## src/rtl/lock_pkg.sv

```systemverilog
// Shared state encoding and default parameters for the safe-lock code path.
package lock_pkg;

  typedef enum logic [1:0] {
    RECV  = 2'd0,
    CHECK = 2'd1,
    OPEN  = 2'd2,
    LOCK  = 2'd3
  } lock_state_t;

  localparam int          DEF_N              = 4;
  localparam int          DEF_DIGITS         = 4;
  localparam logic [15:0] DEF_RESET_CODE     = 16'h1234;
  localparam int          DEF_MAX_TRIES      = 3;
  localparam int          DEF_LOCKOUT_CYCLES = 16;

endpackage

```

## src/rtl/lockout_timer.sv

```systemverilog
// Down-counter for the lockout window: load starts it, done flags its final cycle.
module lockout_timer #(
  parameter int LOCKOUT_CYCLES = 16
) (
  input  logic clk,
  input  logic rst,
  input  logic load,
  output logic done,
  output logic active
);

  localparam int CW = $clog2(LOCKOUT_CYCLES);

  logic [CW-1:0] cnt;

  always_ff @(posedge clk) begin
    if (rst) begin
      cnt    <= '0;
      active <= 1'b0;
    end else if (load) begin
      cnt    <= CW'(LOCKOUT_CYCLES - 1);
      active <= 1'b1;
    end else if (active) begin
      if (cnt == '0) active <= 1'b0;
      else           cnt    <= cnt - 1'b1;
    end
  end

  // Loaded value L-1 counting down to 0 keeps active high for exactly L cycles.
  assign done = active && (cnt == '0);

endmodule

```

## src/rtl/s2p_code_check.sv

```systemverilog
// Serial code receiver: assembles W MSB-first bits, compares against the stored
// code, and manages unlock, consecutive-failure counting and timed lockout.
module s2p_code_check
  import lock_pkg::*;
#(
  parameter int                     N              = DEF_N,
  parameter int                     DIGITS         = DEF_DIGITS,
  parameter logic [N*DIGITS-1:0]    RESET_CODE     = DEF_RESET_CODE,
  parameter int                     MAX_TRIES      = DEF_MAX_TRIES,
  parameter int                     LOCKOUT_CYCLES = DEF_LOCKOUT_CYCLES
) (
  input  logic                  clk,
  input  logic                  rst,
  input  logic                  ser_valid,
  input  logic                  ser_data,
  output logic                  ser_ready,
  input  logic                  clear,
  input  logic                  relock,
  input  logic                  set_code,
  input  logic [N*DIGITS-1:0]   new_code,
  output logic                  unlocked,
  output logic                  lockout,
  output logic                  match,
  output logic                  fail,
  output logic                  alarm
);

  localparam int W   = N * DIGITS;
  localparam int BCW = $clog2(W);
  localparam int FCW = $clog2(MAX_TRIES + 1);

  lock_state_t    state;
  logic [W-1:0]   word;
  logic [W-1:0]   stored;
  logic [BCW-1:0] bit_cnt;
  logic [FCW-1:0] fail_cnt;
  logic [FCW-1:0] fail_nxt;
  logic           accept;
  logic           last_bit;
  logic           code_ok;
  logic           lock_hit;
  logic           tmr_load;
  logic           tmr_done;

  assign accept   = ser_valid && ser_ready;
  assign last_bit = (bit_cnt == BCW'(W - 1));
  assign code_ok  = (word == stored);
  assign fail_nxt = fail_cnt + 1'b1;
  assign lock_hit = (fail_nxt == FCW'(MAX_TRIES));
  assign tmr_load = (state == CHECK) && !code_ok && lock_hit;

  lockout_timer #(
    .LOCKOUT_CYCLES (LOCKOUT_CYCLES)
  ) u_timer (
    .clk    (clk),
    .rst    (rst),
    .load   (tmr_load),
    .done   (tmr_done),
    .active (lockout)
  );

  assign ser_ready = (state == RECV);
  assign unlocked  = (state == OPEN);

  always_ff @(posedge clk) begin
    if (rst) begin
      state    <= RECV;
      word     <= '0;
      stored   <= RESET_CODE;
      bit_cnt  <= '0;
      fail_cnt <= '0;
      match    <= 1'b0;
      fail     <= 1'b0;
      alarm    <= 1'b0;
    end else begin
      match <= 1'b0;
      fail  <= 1'b0;
      alarm <= 1'b0;
      case (state)
        RECV: begin
          // clear outranks a coincident accepted bit; the bit is dropped
          if (clear) begin
            bit_cnt <= '0;
          end else if (accept) begin
            word <= {word[W-2:0], ser_data};
            if (last_bit) begin
              bit_cnt <= '0;
              state   <= CHECK;
            end else begin
              bit_cnt <= bit_cnt + 1'b1;
            end
          end
        end
        CHECK: begin
          if (code_ok) begin
            match    <= 1'b1;
            fail_cnt <= '0;
            state    <= OPEN;
          end else if (lock_hit) begin
            fail     <= 1'b1;
            alarm    <= 1'b1;
            fail_cnt <= '0;
            state    <= LOCK;
          end else begin
            fail     <= 1'b1;
            fail_cnt <= fail_nxt;
            state    <= RECV;
          end
        end
        OPEN: begin
          if (set_code) stored <= new_code;
          if (relock)   state  <= RECV;
        end
        LOCK: begin
          if (tmr_done) state <= RECV;
        end
        default: state <= RECV;
      endcase
    end
  end

endmodule

```

## config.mk

```make
export PLATFORM = ihp-sg13g2
export DESIGN_NAME = s2p_code_check
export DESIGN_NICKNAME = d
export VERILOG_FILES = /design/src/rtl/lock_pkg.sv /design/src/rtl/lockout_timer.sv /design/src/rtl/s2p_code_check.sv
export SDC_FILE = /design/constraint.sdc
export NUM_CORES = 1
export LEC_CHECK = 0
export ABC_CLOCK_PERIOD_IN_PS = 1000
export BUFFER_PORTS_ARGS = -buffer_cell sg13g2_buf_4
export CAP_MARGIN = 20
export CORE_MARGIN = 35
export CORE_UTILIZATION = 52
export CTS_CLUSTER_SIZE = 5
export DETAILED_ROUTE_END_ITERATION = 10
export PLACE_DENSITY = 0.84
export SLEW_MARGIN = 20
export SYNTH_ARGS = -nofsm -noshare
export SYNTH_HDL_FRONTEND = slang
export SYNTH_SLANG_ARGS = --single-unit
```

## constraint.sdc

```tcl
create_clock -name clk -period 1 [get_ports clk]
set_input_delay 0.1 -clock clk [delete_from_list [all_inputs] [get_ports clk]]
set_output_delay 0.1 -clock clk [all_outputs]
set_load 0.02 [all_outputs]
```

==> flow_summary.html, run 1 <==
<table>
<tr><th>Metric</th><th>Value</th></tr>
<tr><th colspan="2">Run status</th></tr>
<tr><td>Status</td><td>complete, but fails checks</td></tr>
<tr><td>Failing checks</td><td>negative setup slack</td></tr>
<tr><th colspan="2">Clocking</th></tr>
<tr><td>Number of hold-repair buffers added at the cts stage</td><td>0</td></tr>
<tr><td>CTS Buffer Depth</td><td>2</td></tr>
<tr><td>Clock tree from TritonCTS</td><td>built</td></tr>
<tr><td>Clock Tree Root</td><td>sg13g2_buf_4</td></tr>
<tr><td>Number of H-tree levels</td><td>3</td></tr>
<tr><td>Clock Pin Slew Worst Setup and Hold Paths</td><td>approximately 0.040 ns</td></tr>
<tr><td>Number of buffers created by CTS</td><td>9</td></tr>
<tr><td>Latest clock arrival within the worst-skew pair</td><td>between 0.2 and 0.25 ns</td></tr>
<tr><td>Number of sinks handled by clock tree synthesis</td><td>48</td></tr>
<tr><th colspan="2">Drt</th></tr>
<tr><td>Mean routed wirelength per cell</td><td>22.19 um</td></tr>
<tr><td>Topmost layer with routed signal wires</td><td>Metal5</td></tr>
<tr><td>Iteration count of the initial detailed-routing pass</td><td>4</td></tr>
<tr><td>Drc violations</td><td>0</td></tr>
<tr><td>Detailed-route vias per instance</td><td>5.363</td></tr>
<tr><td>Starting DRT DRC Count</td><td>107</td></tr>
<tr><td>Number of antenna-violating nets in the routed design</td><td>0</td></tr>
<tr><td>Routed length on Metal2</td><td>4.541 mm</td></tr>
<tr><td>Length of routed Metal4 wiring</td><td>242 um</td></tr>
<tr><td>Routed length on Metal3</td><td>3.885 mm</td></tr>
<tr><td>Total number of vias</td><td>2097</td></tr>
<tr><td>Detailed Route WL</td><td>8.677 mm</td></tr>
<tr><th colspan="2">Logic synthesis</th></tr>
<tr><td>Leading cell types by count after synthesis</td><td>sg13g2_nand2_1, sg13g2_dfrbpq_1, sg13g2_a21oi_1, sg13g2_xor2_1, sg13g2_o21ai_1</td></tr>
<tr><td>Cell count after synthesis</td><td>between 200 and 300</td></tr>
<tr><td>Mean instance size in the synthesized netlist</td><td>~17 um^2</td></tr>
<tr><td>Yosys cell types</td><td>30</td></tr>
<tr><td>Yosys synthesis warning count</td><td>1</td></tr>
<tr><td>Sequential-to-total area share from yosys stat</td><td>0.5338</td></tr>
<tr><td>Cell taking the most area after synthesis</td><td>sg13g2_dfrbpq_1</td></tr>
<tr><td>Synth top area cells</td><td>sg13g2_dfrbpq_1, sg13g2_nand2_1, sg13g2_xor2_1</td></tr>
<tr><td>Flop and latch count out of synthesis</td><td>48</td></tr>
<tr><td>Proportion of netlist area held by the largest area contributor</td><td>0.5338</td></tr>
<tr><td>Most numerous cell in the Yosys netlist</td><td>sg13g2_nand2_1</td></tr>
<tr><td>Area of the mapped netlist</td><td>about 0.0044 mm^2</td></tr>
<tr><td>Primary flip-flop cell chosen by synthesis mapping</td><td>sg13g2_dfrbpq_1</td></tr>
<tr><th colspan="2">Timing</th></tr>
<tr><td>Number of hold violations in the final report</td><td>0</td></tr>
<tr><td>Count of pins over their slew limit</td><td>0</td></tr>
<tr><td>Hold Worst Slack</td><td>0.03713 ns</td></tr>
<tr><td>Final worst-path cycle share</td><td>1.146</td></tr>
<tr><td>Worst setup slack after layout</td><td>-0.1461 ns</td></tr>
<tr><td>Number of failing setup endpoints in the final timing report</td><td>12</td></tr>
<tr><td>Unrepaired setup endpoints after global routing</td><td>true</td></tr>
<tr><td>Final critical path time including I/O delays and setup</td><td>1.146 ns</td></tr>
<tr><td>Clock skew</td><td>0.007105 ns</td></tr>
<tr><td>Number of max-fanout violations in the final report</td><td>0</td></tr>
<tr><td>Slew of the pin with the lowest slew margin</td><td>0.2657 ns</td></tr>
<tr><td>Achievable Freq</td><td>0.8725 GHz</td></tr>
<tr><td>Relative slew margins</td><td>0.8940</td></tr>
<tr><th colspan="2">Critical path</th></tr>
<tr><td>Startpoint type of the worst setup path</td><td>flop</td></tr>
<tr><td>Worst setup path class</td><td>flop to flop</td></tr>
<tr><td>Largest fanout of any net on the critical path</td><td>7</td></tr>
<tr><td>CP Data Arrival Time</td><td>1.25 ns</td></tr>
<tr><td>Worst setup EP type</td><td>flop</td></tr>
<tr><td>Required time of the critical path</td><td>roughly 1.1 ns</td></tr>
<tr><th colspan="2">Placed design</th></tr>
<tr><td>Number of input and output port buffers inserted</td><td>28</td></tr>
<tr><td>HPWL after DPL</td><td>6.741 mm</td></tr>
<tr><td>Number of instances in the placed design</td><td>roughly 380</td></tr>
<tr><td>Weighted congestion at the end of routability-driven global placement</td><td>0.4958</td></tr>
<tr><td>Worst slack at placement</td><td>-0.1198 ns</td></tr>
<tr><th colspan="2">Power and ir drop</th></tr>
<tr><td>Reg power frac</td><td>0.741</td></tr>
<tr><td>Switching part of the total</td><td>0.1435</td></tr>
<tr><td>Worst IR drop on VDD</td><td>5596 uV</td></tr>
<tr><td>Part of the power in combinational logic</td><td>0.046</td></tr>
<tr><td>Share of power burned in the clock network</td><td>0.213</td></tr>
<tr><td>Power density over the cells</td><td>605.2 mW/mm^2</td></tr>
<tr><td>Static leakage</td><td>172.7 nW</td></tr>
<tr><td>Int Pwr</td><td>2.975 mW</td></tr>
<tr><td>Switching power summed over all nets</td><td>about 0.50 mW</td></tr>
<tr><th colspan="2">Floorplan</th></tr>
<tr><td>Core region area</td><td>0.007971 mm^2</td></tr>
<tr><td>DIE AREA</td><td>between 0.02 and 0.03 mm^2</td></tr>
<tr><td>Std-Cell Rows</td><td>23</td></tr>
<tr><td>Height of the die</td><td>162.0 um</td></tr>
<tr><td>N_taps</td><td>0</td></tr>
<tr><td>Effective utilization at floorplan</td><td>0.5527</td></tr>
<tr><td>I/O pin cnt</td><td>29</td></tr>
<tr><td>Horiz. Die Dim</td><td>162.0 um</td></tr>
<tr><th colspan="2">Cells and area</th></tr>
<tr><td>Share of cells above drive strength 1</td><td>0.2199</td></tr>
<tr><td>Area growth from synthesis to final layout</td><td>30.27%</td></tr>
<tr><td>N_diodes</td><td>0</td></tr>
<tr><td>Final cell count without fillers</td><td>391</td></tr>
<tr><td>Fillers</td><td>around 370</td></tr>
<tr><td>Count of nets after finishing</td><td>416</td></tr>
<tr><th colspan="2">GRT</th></tr>
<tr><td>Number of antenna violations at the first check in global routing</td><td>0</td></tr>
<tr><td>Largest net degree at the start of global routing</td><td>9</td></tr>
<tr><td>Global-route usage over all layers</td><td>0.04419</td></tr>
<tr><td>Wire length of the first global-routing pass</td><td>13.24 mm</td></tr>
<tr><td>Via count of the first global-routing pass</td><td>2151</td></tr>
<tr><td>GR Overflow Total</td><td>0</td></tr>
<tr><th colspan="2">Min path</th></tr>
<tr><td>Class of the tightest hold or removal check</td><td>primary input to flop</td></tr>
<tr><th colspan="2">Run</th></tr>
<tr><td>Max-cap violation count</td><td>0</td></tr>
</table>
cell usage in the layout (no fill, tap or decap), drive strengths merged, types with 4 or more instances in the layout:
| cell | n |
|---|---|
| nor2 | 6 |
| nor4 | 5 |
| dfrbpq | 48 |
| nor2b | 4 |
| o21ai | 14 |
| a21oi | 33 |
| nand3 | 11 |
| buf | 98 |
| nor3 | 5 |
| tiehi | 48 |
| xor2 | 16 |
| nand2b | 8 |
| inv | 4 |
| nand2 | 72 |
worst max-delay path, cell delays in order (launching register included):
cell             delay (ns)
sg13g2_dfrbpq_1        0.19
sg13g2_xor2_1          0.12
sg13g2_nor4_1          0.28
sg13g2_and4_1          0.26
sg13g2_buf_8           0.10
sg13g2_o21ai_1         0.07
path summary, 6_finish.rpt:
| kind | start | to | slack [ns] | cells after the start |
|---|---|---|---|---|
| worst min register to register | stored[10] | stored[10] | 0.32 | 2 |
| worst max register to register | word[4] | u_timer.active | -0.15 | 5 |
| worst min-delay path | rst | fail | 0.04 | 2 |
| worst max-delay path | word[4] | u_timer.active | -0.15 | 5 |
registers in the layout (all words and copies together) (netlist names):
register        cells
bit_cnt             4
alarm               1
match               1
stored             16
fail                1
word               16
state               2
u_timer.active      1
u_timer.cnt         4
fail_cnt            2
stage by stage:
| stage | TNS (ns) | util | instance area (um^2) | total power [mW] |
|---|---|---|---|---|
| floorplan | 0 | - | 4750 | 2.676 |
| global placement | -0.7088 | 0.6918 | 5514 | 2.756 |
| detailed placement | -1.088 | 0.6918 | 5514 | 2.759 |
| CTS | -0.2808 | 0.7132 | 5685 | 3.488 |
| global route | -1.698 | 0.7200 | 5739 | 3.574 |
| finish | -1.436 | 0.7200 | 5739 | 3.473 |
per-layer routing:
layer / vias up / track usage
Metal5: - / 0
Metal4: 2 / 0
Metal3: 56 / 0.07342
Metal2: 910 / 0.1066
Metal1: 1129 / -
cell families (layout without fill, tap and decap cells):
group           Yosys count  in the layout  synth area share
other cells               1             48          0.001647
compound gates           50             50            0.1178
xor+xnor                 16             16           0.05272
simple gates            127            127            0.2537
flops                    48             48            0.5338
buf+inv                  17            102           0.04036
area by class of cell:
| type | instances | area, um^2 | share of cell area |
|---|---|---|---|
| inverter | 4 | 23.59 | 0.004110 |
| multi-input combinational | 193 | 1932 | 0.3367 |
| timing repair buffer | 89 | 947.1 | 0.1650 |
| tie | 48 | 348.4 | 0.06070 |
| sequential | 48 | 2357 | 0.4107 |
| clock buffer | 9 | 130.6 | 0.02276 |
power groups by stage:
stage	sequential, mW	clock [mW]	combinational, mW
floorplan	2.61	0	0.0695
global placement	2.61	0	0.149
detailed placement	2.61	0	0.152
CTS	2.57	0.764	0.153
global route	2.57	0.829	0.175
finish	2.57	0.738	0.161
repair_timing:
action / 4_1_cts / 5_1_grt
setup endpoints to repair: 12 / 31
cloned: 0 / 0
setup buffers: 0 / 1
gates resized for setup: 4 / 14
pin swaps: 5 / 6
(Power assumes the default switching activity.)
==> inputs of run 2 (changes only) <==
Settings changed: CORE_UTILIZATION 52 to 50, PLACE_DENSITY 0.84 to 0.82.
==> flow_summary.html, run 2 (synthesis results as in run 1) <==
<table>
<tr><th>Metric</th><th>Value</th></tr>
<tr><th colspan="2">Critical path</th></tr>
<tr><td>CP Data Arrival Time</td><td>1.10 ns</td></tr>
<tr><td>FF-to-FF Start</td><td>stored[13]</td></tr>
<tr><td>Reg2Reg Depth</td><td>5</td></tr>
<tr><td>Flop2flop setup slack</td><td>-0.01 ns</td></tr>
<tr><td>Critical-path top delay cell</td><td>sg13g2_dfrbpq_2</td></tr>
<tr><td>Largest fanout of any net on the critical path</td><td>2</td></tr>
<tr><td>Highest cell delay on the worst timing path</td><td>about 0.19 ns</td></tr>
<tr><td>Reg2reg end</td><td>state[1]</td></tr>
<tr><td>Cells along the critical path</td><td>xor2_1 &gt; nor4_2 &gt; nand4_1 &gt; buf_2 &gt; a221oi_1</td></tr>
<tr><td>Worst setup path class</td><td>flop to flop</td></tr>
<tr><td>Worst setup EP type</td><td>flop</td></tr>
<tr><td>Startpoint type of the worst setup path</td><td>flop</td></tr>
<tr><td>Required time of the critical path</td><td>1.09 ns</td></tr>
<tr><th colspan="2">Min path</th></tr>
<tr><td>Class of the tightest hold or removal check</td><td>primary input to flop</td></tr>
<tr><td>Number of cells on the worst hold path</td><td>2</td></tr>
<tr><td>Worst hold endpoint</td><td>bit_cnt[3]</td></tr>
<tr><td>Hold wc startpoint</td><td>rst</td></tr>
<tr><th colspan="2">Run</th></tr>
<tr><td>Max-cap violation count</td><td>0</td></tr>
<tr><th colspan="2">GRT</th></tr>
<tr><td>Via count of the first global-routing pass</td><td>~2100</td></tr>
<tr><td>Largest net degree at the start of global routing</td><td>9</td></tr>
<tr><td>Wire length of the first global-routing pass</td><td>13.31 mm</td></tr>
<tr><td>GR Overflow Total</td><td>0</td></tr>
<tr><td>Number of antenna violations at the first check in global routing</td><td>0</td></tr>
<tr><td>Global-route usage over all layers</td><td>0.04413</td></tr>
<tr><th colspan="2">Run status</th></tr>
<tr><td>Failing checks</td><td>negative setup slack</td></tr>
<tr><td>Status</td><td>complete, but fails checks</td></tr>
<tr><th colspan="2">Placed design</th></tr>
<tr><td>Number of input and output port buffers inserted</td><td>28</td></tr>
<tr><td>HPWL after DPL</td><td>6.962 mm</td></tr>
<tr><td>Weighted congestion at the end of routability-driven global placement</td><td>around 0.49</td></tr>
<tr><th colspan="2">Drt</th></tr>
<tr><td>Number of antenna-violating nets in the routed design</td><td>0</td></tr>
<tr><td>Starting DRT DRC Count</td><td>between 80 and 90</td></tr>
<tr><td>Detailed-route vias per instance</td><td>5.261</td></tr>
<tr><td>Mean routed wirelength per cell</td><td>21.98 um</td></tr>
<tr><td>Drc violations</td><td>0</td></tr>
<tr><td>Total number of vias</td><td>2073</td></tr>
<tr><td>Detailed Route WL</td><td>8.662 mm</td></tr>
<tr><td>Iteration count of the initial detailed-routing pass</td><td>4</td></tr>
<tr><th colspan="2">Timing</th></tr>
<tr><td>Final TNS setup</td><td>-0.04007 ns</td></tr>
<tr><td>Slew of the pin with the lowest slew margin</td><td>0.2138 ns</td></tr>
<tr><td>Unrepaired setup endpoints after global routing</td><td>true</td></tr>
<tr><td>Number of hold violations in the final report</td><td>0</td></tr>
<tr><td>Final critical path time including I/O delays and setup</td><td>1.013 ns</td></tr>
<tr><td>Final worst-path cycle share</td><td>1.013</td></tr>
<tr><td>Number of failing setup endpoints in the final timing report</td><td>6</td></tr>
<tr><td>Worst setup slack after layout</td><td>-0.01341 ns</td></tr>
<tr><td>Clock skew</td><td>0.004657 ns</td></tr>
<tr><td>Relative slew margins</td><td>0.9147</td></tr>
<tr><td>Count of pins over their slew limit</td><td>0</td></tr>
<tr><td>Number of max-fanout violations in the final report</td><td>0</td></tr>
<tr><td>Achievable Freq</td><td>0.9868 GHz</td></tr>
<tr><th colspan="2">Power and ir drop</th></tr>
<tr><td>Power density over the cells</td><td>596.2 mW/mm^2</td></tr>
<tr><td>Worst IR drop on VDD</td><td>7902 uV</td></tr>
<tr><td>Static leakage</td><td>195.1 nW</td></tr>
<tr><th colspan="2">Clocking</th></tr>
<tr><td>Number of buffers created by CTS</td><td>9</td></tr>
<tr><td>CTS Buffer Depth</td><td>2</td></tr>
<tr><td>Clock tree from TritonCTS</td><td>built</td></tr>
<tr><td>Number of sinks handled by clock tree synthesis</td><td>48</td></tr>
<tr><td>Clock Pin Slew Worst Setup and Hold Paths</td><td>about 0.050 ns</td></tr>
<tr><td>Number of H-tree levels</td><td>3</td></tr>
<tr><td>Latest clock arrival within the worst-skew pair</td><td>0.23 ns</td></tr>
<tr><td>Clock Tree Root</td><td>sg13g2_buf_4</td></tr>
<tr><td>Number of hold-repair buffers added at the cts stage</td><td>0</td></tr>
<tr><th colspan="2">Cells and area</th></tr>
<tr><td>Fillers</td><td>428</td></tr>
<tr><td>Final cell utilization of the core</td><td>0.6872</td></tr>
<tr><td>Count of nets after finishing</td><td>419</td></tr>
<tr><td>Share of cells above drive strength 1</td><td>0.2360</td></tr>
<tr><td>N_diodes</td><td>0</td></tr>
<tr><td>Biggest regs</td><td>stored: 16 flops, word: 16 flops</td></tr>
<tr><td>Most frequent cells in the layout</td><td>sg13g2_nand2_1, sg13g2_buf_1, sg13g2_tiehi, sg13g2_dfrbpq_1, sg13g2_buf_4</td></tr>
<tr><td>Most common cell after layout, fill and taps aside</td><td>sg13g2_nand2_1</td></tr>
<tr><td>Area growth from synthesis to final layout</td><td>32.45%</td></tr>
<tr><th colspan="2">Floorplan</th></tr>
<tr><td>Std-Cell Rows</td><td>24</td></tr>
<tr><td>I/O pin cnt</td><td>29</td></tr>
<tr><td>Height of the die</td><td>163.9 um</td></tr>
<tr><td>Core region area</td><td>0.008491 mm^2</td></tr>
<tr><td>N_taps</td><td>0</td></tr>
<tr><td>Horiz. Die Dim</td><td>163.9 um</td></tr>
<tr><td>Effective utilization at floorplan</td><td>0.5188</td></tr>
<tr><td>DIE AREA</td><td>0.02685 mm^2</td></tr>
</table>
[run 2: changes by cell type in the layout (fill, tap and decap cells not counted), moves of 2 or more]
cell | previous run | this run
sg13g2_buf_1 | 48 | 51
sg13g2_dfrbpq_1 | 45 | 41
sg13g2_dfrbpq_2 | 3 | 7
sg13g2_nand2_1 | 57 | 59
sg13g2_nand2_2 | 15 | 13
sg13g2_nor4_1 | 2 | 0
sg13g2_nor4_2 | 3 | 5
[run 2: layout make-up]
type                       instances  area, um^2  share of cell area
sequential                        48        2364              0.4052
tie                               48       348.4             0.05970
clock buffer                       9       130.6             0.02239
multi-input combinational        193        1963              0.3364
inverter                           4       23.59            0.004042
timing repair buffer              92        1005              0.1723
[run 2: report_power, final]
part	internal [mW]	switching [mW]
combinational	0.0831	0.0894
clock	0.331	0.401
sequential	2.57	0.00417
[run 2: critical path: cells and delay by family (launching register included)]
kind / cells / cell delay, ns
and+or+nand+nor: 2 / 0.31
DFF: 1 / 0.19
AOI/OAI and AO/OA: 1 / 0.14
xor gates and xnor gates: 1 / 0.11
buffers and inverters: 1 / 0.11
[run 2: worst max path at each step]
stage / startpoint / endpoint / slack (ns) / cells past startpoint
floorplan: state[0] / word[10] / 0.01 / 7
global placement: stored[15] / u_timer.cnt[0] / -0.07 / 5
detailed placement: word[2] / state[0] / -0.11 / 6
CTS: stored[13] / u_timer.cnt[1] / -0.02 / 5
global route: word[15] / state[0] / -0.06 / 5
finish: stored[13] / state[1] / -0.01 / 5
[run 2: timing repair]
item / 4_1_cts / 5_1_grt
resized for setup: 8 / 19
setup buffers: 1 / 7
pin swaps: 9 / 13
endpoints found under the setup margin: 19 / 31
[run 2: stage by stage]
step	setup slack, ns	hold WS, ns	instances	total power [mW]	cell area [um^2]
2_1_floorplan	0.01026	0.2058	306	2.676	4750
3_3_place_gp	-0.06543	0.2580	378	2.754	5503
3_5_place_dp	-0.1083	0.2630	378	2.756	5503
4_1_cts	-0.01741	0.01300	387	3.473	5683
5_1_grt	-0.06142	0.004613	394	3.569	5835
6_report	-0.01341	0.01916	394	3.479	5835
[run 2: layer usage]
| layer | vias to the layer above | wire length (um) | GRT usage |
|---|---|---|---|
| Metal1 | 1136 | - | - |
| Metal2 | 911 | 4688 | 0.1104 |
| Metal3 | 26 | 3843 | 0.07028 |
| Metal4 | 0 | 130 | 0 |
| Metal5 | - | 0 | 0 |
==> inputs of run 3 (changes only) <==
Settings changed: BUFFER_PORTS_ARGS -buffer_cell sg13g2_buf_4 to -buffer_cell sg13g2_buf_1, CORE_MARGIN 35 to 25.
==> flow_summary.html, run 3 (synthesis results as in run 1) <==
<table>
<tr><th>Metric</th><th>Value</th></tr>
<tr><th colspan="2">Drt</th></tr>
<tr><td>Total number of vias</td><td>2028</td></tr>
<tr><td>Routed length on Metal3</td><td>3.358 mm</td></tr>
<tr><td>Mean routed wirelength per cell</td><td>20.69 um</td></tr>
<tr><td>Number of antenna-violating nets in the routed design</td><td>0</td></tr>
<tr><td>Drc violations</td><td>0</td></tr>
<tr><td>Iteration count of the initial detailed-routing pass</td><td>4</td></tr>
<tr><td>Routed length on Metal2</td><td>4.521 mm</td></tr>
<tr><td>Length of routed Metal4 wiring</td><td>roughly 130 um</td></tr>
<tr><td>Detailed-route vias per instance</td><td>5.240</td></tr>
<tr><td>Detailed Route WL</td><td>8.008 mm</td></tr>
<tr><td>Starting DRT DRC Count</td><td>146</td></tr>
<tr><th colspan="2">Critical path</th></tr>
<tr><td>First element of the critical path</td><td>stored[4]</td></tr>
<tr><td>CP Data Arrival Time</td><td>~1.1 ns</td></tr>
<tr><td>Largest fanout of any net on the critical path</td><td>8</td></tr>
<tr><td>Critical-path top delay cell</td><td>sg13g2_and4_1</td></tr>
<tr><td>Critical path buffers and inverters</td><td>1</td></tr>
<tr><td>Required time of the critical path</td><td>between 1 and 1.5 ns</td></tr>
<tr><td>Worst setup path class</td><td>flop to flop</td></tr>
<tr><td>Cells along the critical path</td><td>xor2_1 &gt; nor4_2 &gt; and4_1 &gt; buf_8 &gt; o21ai_1</td></tr>
<tr><td>Flop2flop setup slack</td><td>0.001 ns</td></tr>
<tr><td>Highest cell delay on the worst timing path</td><td>0.23 ns</td></tr>
<tr><td>Worst path top cell family by delay</td><td>simple AND/OR/NAND/NOR gates</td></tr>
<tr><td>FF-to-FF Start</td><td>stored[4]</td></tr>
<tr><td>Startpoint type of the worst setup path</td><td>flop</td></tr>
<tr><td>Worst setup EP type</td><td>flop</td></tr>
<tr><th colspan="2">Power and ir drop</th></tr>
<tr><td>Static leakage</td><td>~210 nW</td></tr>
<tr><td>Post-layout power</td><td>around 3.4 mW</td></tr>
<tr><td>Worst IR drop on VDD</td><td>19540 uV</td></tr>
<tr><td>Power density over the cells</td><td>619.1 mW/mm^2</td></tr>
<tr><th colspan="2">Floorplan</th></tr>
<tr><td>Effective utilization at floorplan</td><td>0.5215</td></tr>
<tr><td>Core region area</td><td>0.008448 mm^2</td></tr>
<tr><td>N_taps</td><td>0</td></tr>
<tr><td>DIE AREA</td><td>0.02070 mm^2</td></tr>
<tr><td>Std-Cell Rows</td><td>24</td></tr>
<tr><td>Height of the die</td><td>143.9 um</td></tr>
<tr><td>I/O pin cnt</td><td>29</td></tr>
<tr><td>Horiz. Die Dim</td><td>roughly 140 um</td></tr>
<tr><th colspan="2">GRT</th></tr>
<tr><td>Number of antenna violations at the first check in global routing</td><td>0</td></tr>
<tr><td>Wire length of the first global-routing pass</td><td>13.20 mm</td></tr>
<tr><td>Via count of the first global-routing pass</td><td>2160</td></tr>
<tr><td>Largest net degree at the start of global routing</td><td>9</td></tr>
<tr><td>Global-route usage over all layers</td><td>0.05816</td></tr>
<tr><td>GR Overflow Total</td><td>0</td></tr>
<tr><th colspan="2">Placed design</th></tr>
<tr><td>HPWL after DPL</td><td>6.417 mm</td></tr>
<tr><td>Number of input and output port buffers inserted</td><td>28</td></tr>
<tr><td>Weighted congestion at the end of routability-driven global placement</td><td>0.4682</td></tr>
<tr><th colspan="2">Clocking</th></tr>
<tr><td>Clock tree from TritonCTS</td><td>built</td></tr>
<tr><td>Number of hold-repair buffers added at the cts stage</td><td>0</td></tr>
<tr><td>Number of H-tree levels</td><td>3</td></tr>
<tr><td>Number of sinks handled by clock tree synthesis</td><td>48</td></tr>
<tr><td>CTS Buffer Depth</td><td>2</td></tr>
<tr><td>Clock Pin Slew Worst Setup and Hold Paths</td><td>0.05 ns</td></tr>
<tr><td>Clock Tree Root</td><td>sg13g2_buf_4</td></tr>
<tr><td>Latest clock arrival within the worst-skew pair</td><td>0.23 ns</td></tr>
<tr><td>Number of buffers created by CTS</td><td>9</td></tr>
<tr><th colspan="2">Run</th></tr>
<tr><td>Max-cap violation count</td><td>0</td></tr>
<tr><th colspan="2">Cells and area</th></tr>
<tr><td>Biggest regs</td><td>stored: 16 flops, word: 16 flops</td></tr>
<tr><td>Final cell utilization of the core</td><td>0.6587</td></tr>
<tr><td>Area growth from synthesis to final layout</td><td>26.32%</td></tr>
<tr><td>Count of nets after finishing</td><td>412</td></tr>
<tr><td>Most frequent cells in the layout</td><td>sg13g2_buf_1, sg13g2_nand2_1, sg13g2_tiehi, sg13g2_dfrbpq_1, sg13g2_a21oi_1</td></tr>
<tr><td>Most common cell after layout, fill and taps aside</td><td>sg13g2_buf_1</td></tr>
<tr><td>Share of cells above drive strength 1</td><td>0.1602</td></tr>
<tr><td>Fillers</td><td>431</td></tr>
<tr><td>N_diodes</td><td>0</td></tr>
<tr><th colspan="2">Run status</th></tr>
<tr><td>Status</td><td>finished clean</td></tr>
<tr><th colspan="2">Timing</th></tr>
<tr><td>Relative slew margins</td><td>0.9123</td></tr>
<tr><td>Unrepaired setup endpoints after global routing</td><td>true</td></tr>
<tr><td>Slew of the pin with the lowest slew margin</td><td>0.2200 ns</td></tr>
<tr><td>Number of failing setup endpoints in the final timing report</td><td>0</td></tr>
<tr><td>Number of max-fanout violations in the final report</td><td>0</td></tr>
<tr><td>Final critical path time including I/O delays and setup</td><td>0.9986 ns</td></tr>
<tr><td>Clock skew</td><td>approximately 0.0077 ns</td></tr>
<tr><td>Count of pins over their slew limit</td><td>0</td></tr>
<tr><td>Achievable Freq</td><td>1.001 GHz</td></tr>
<tr><td>Final worst-path cycle share</td><td>0.9986</td></tr>
<tr><td>Number of hold violations in the final report</td><td>0</td></tr>
<tr><th colspan="2">Min path</th></tr>
<tr><td>Hold wc startpoint</td><td>new_code[1]</td></tr>
<tr><td>Class of the tightest hold or removal check</td><td>primary input to flop</td></tr>
</table>
-- run 3: cell count changes in the layout (fill, tap and decap cells not counted), sizes merged --
cell / delta
buf: -7
-- run 3: repair_timing --
action | CTS | global route
resized for setup | 6 | 16
pin swaps | 5 | 8
setup buffers | 0 | 3
cloned | 0 | 0
setup endpoints to repair | 12 | 33
-- run 3: report_power, final --
| part | switching [mW] | internal [mW] |
|---|---|---|
| Sequential | 0.00459 | 2.57 |
| Clock | 0.403 | 0.331 |
| Combinational | 0.0857 | 0.0506 |
-- run 3: layer usage --
| metal | share of wire | GRT usage |
|---|---|---|
| Metal2 | 0.56 | 0.1561 |
| Metal3 | 0.42 | 0.08497 |
| Metal4 | 0.016 | 0.0002289 |
| Metal5 | 0 | 0 |
-- run 3: final cells by class --
class / instances / area, um^2 / area share
Sequential cell: 48 / 2362 / 0.4245
Inverter: 4 / 23.59 / 0.004239
Multi-Input combinational cell: 193 / 1936 / 0.3479
Timing Repair Buffer: 85 / 763.9 / 0.1373
Clock buffer: 9 / 130.6 / 0.02348
Tie cell: 48 / 348.4 / 0.06260
-- run 3: final timing paths --
path | endpoint | cells after the start
setup / recovery | u_timer.cnt[1] | 5
hold / removal | stored[1] | 3
setup reg to reg | u_timer.cnt[1] | 5
hold reg to reg | stored[0] | 2
-- run 3: worst reg2reg max path, delay by kind of cell, from the launching register on --
family / cells / stage delay, ns
simple gates: 2 / 0.41
buf+inv: 1 / 0.10
xor+xnor: 1 / 0.11
compound gates: 1 / 0.06
flops: 1 / 0.19
-- run 3: metrics by stage --
stage / setup WS, ns / TNS (ns) / area [um^2] / std cells / hold slack, ns
floorplan: 0.01026 / 0 / 4750 / 306 / 0.2058
global placement: -0.03526 / -0.3049 / 5303 / 376 / 0.2675
detailed placement: -0.08563 / -0.7899 / 5303 / 376 / 0.2756
CTS: -0.01368 / -0.03713 / 5472 / 384 / 0.02766
global route: -0.07258 / -0.6455 / 5565 / 387 / 0.01498
finish: 0.001384 / 0 / 5565 / 387 / 0.03064
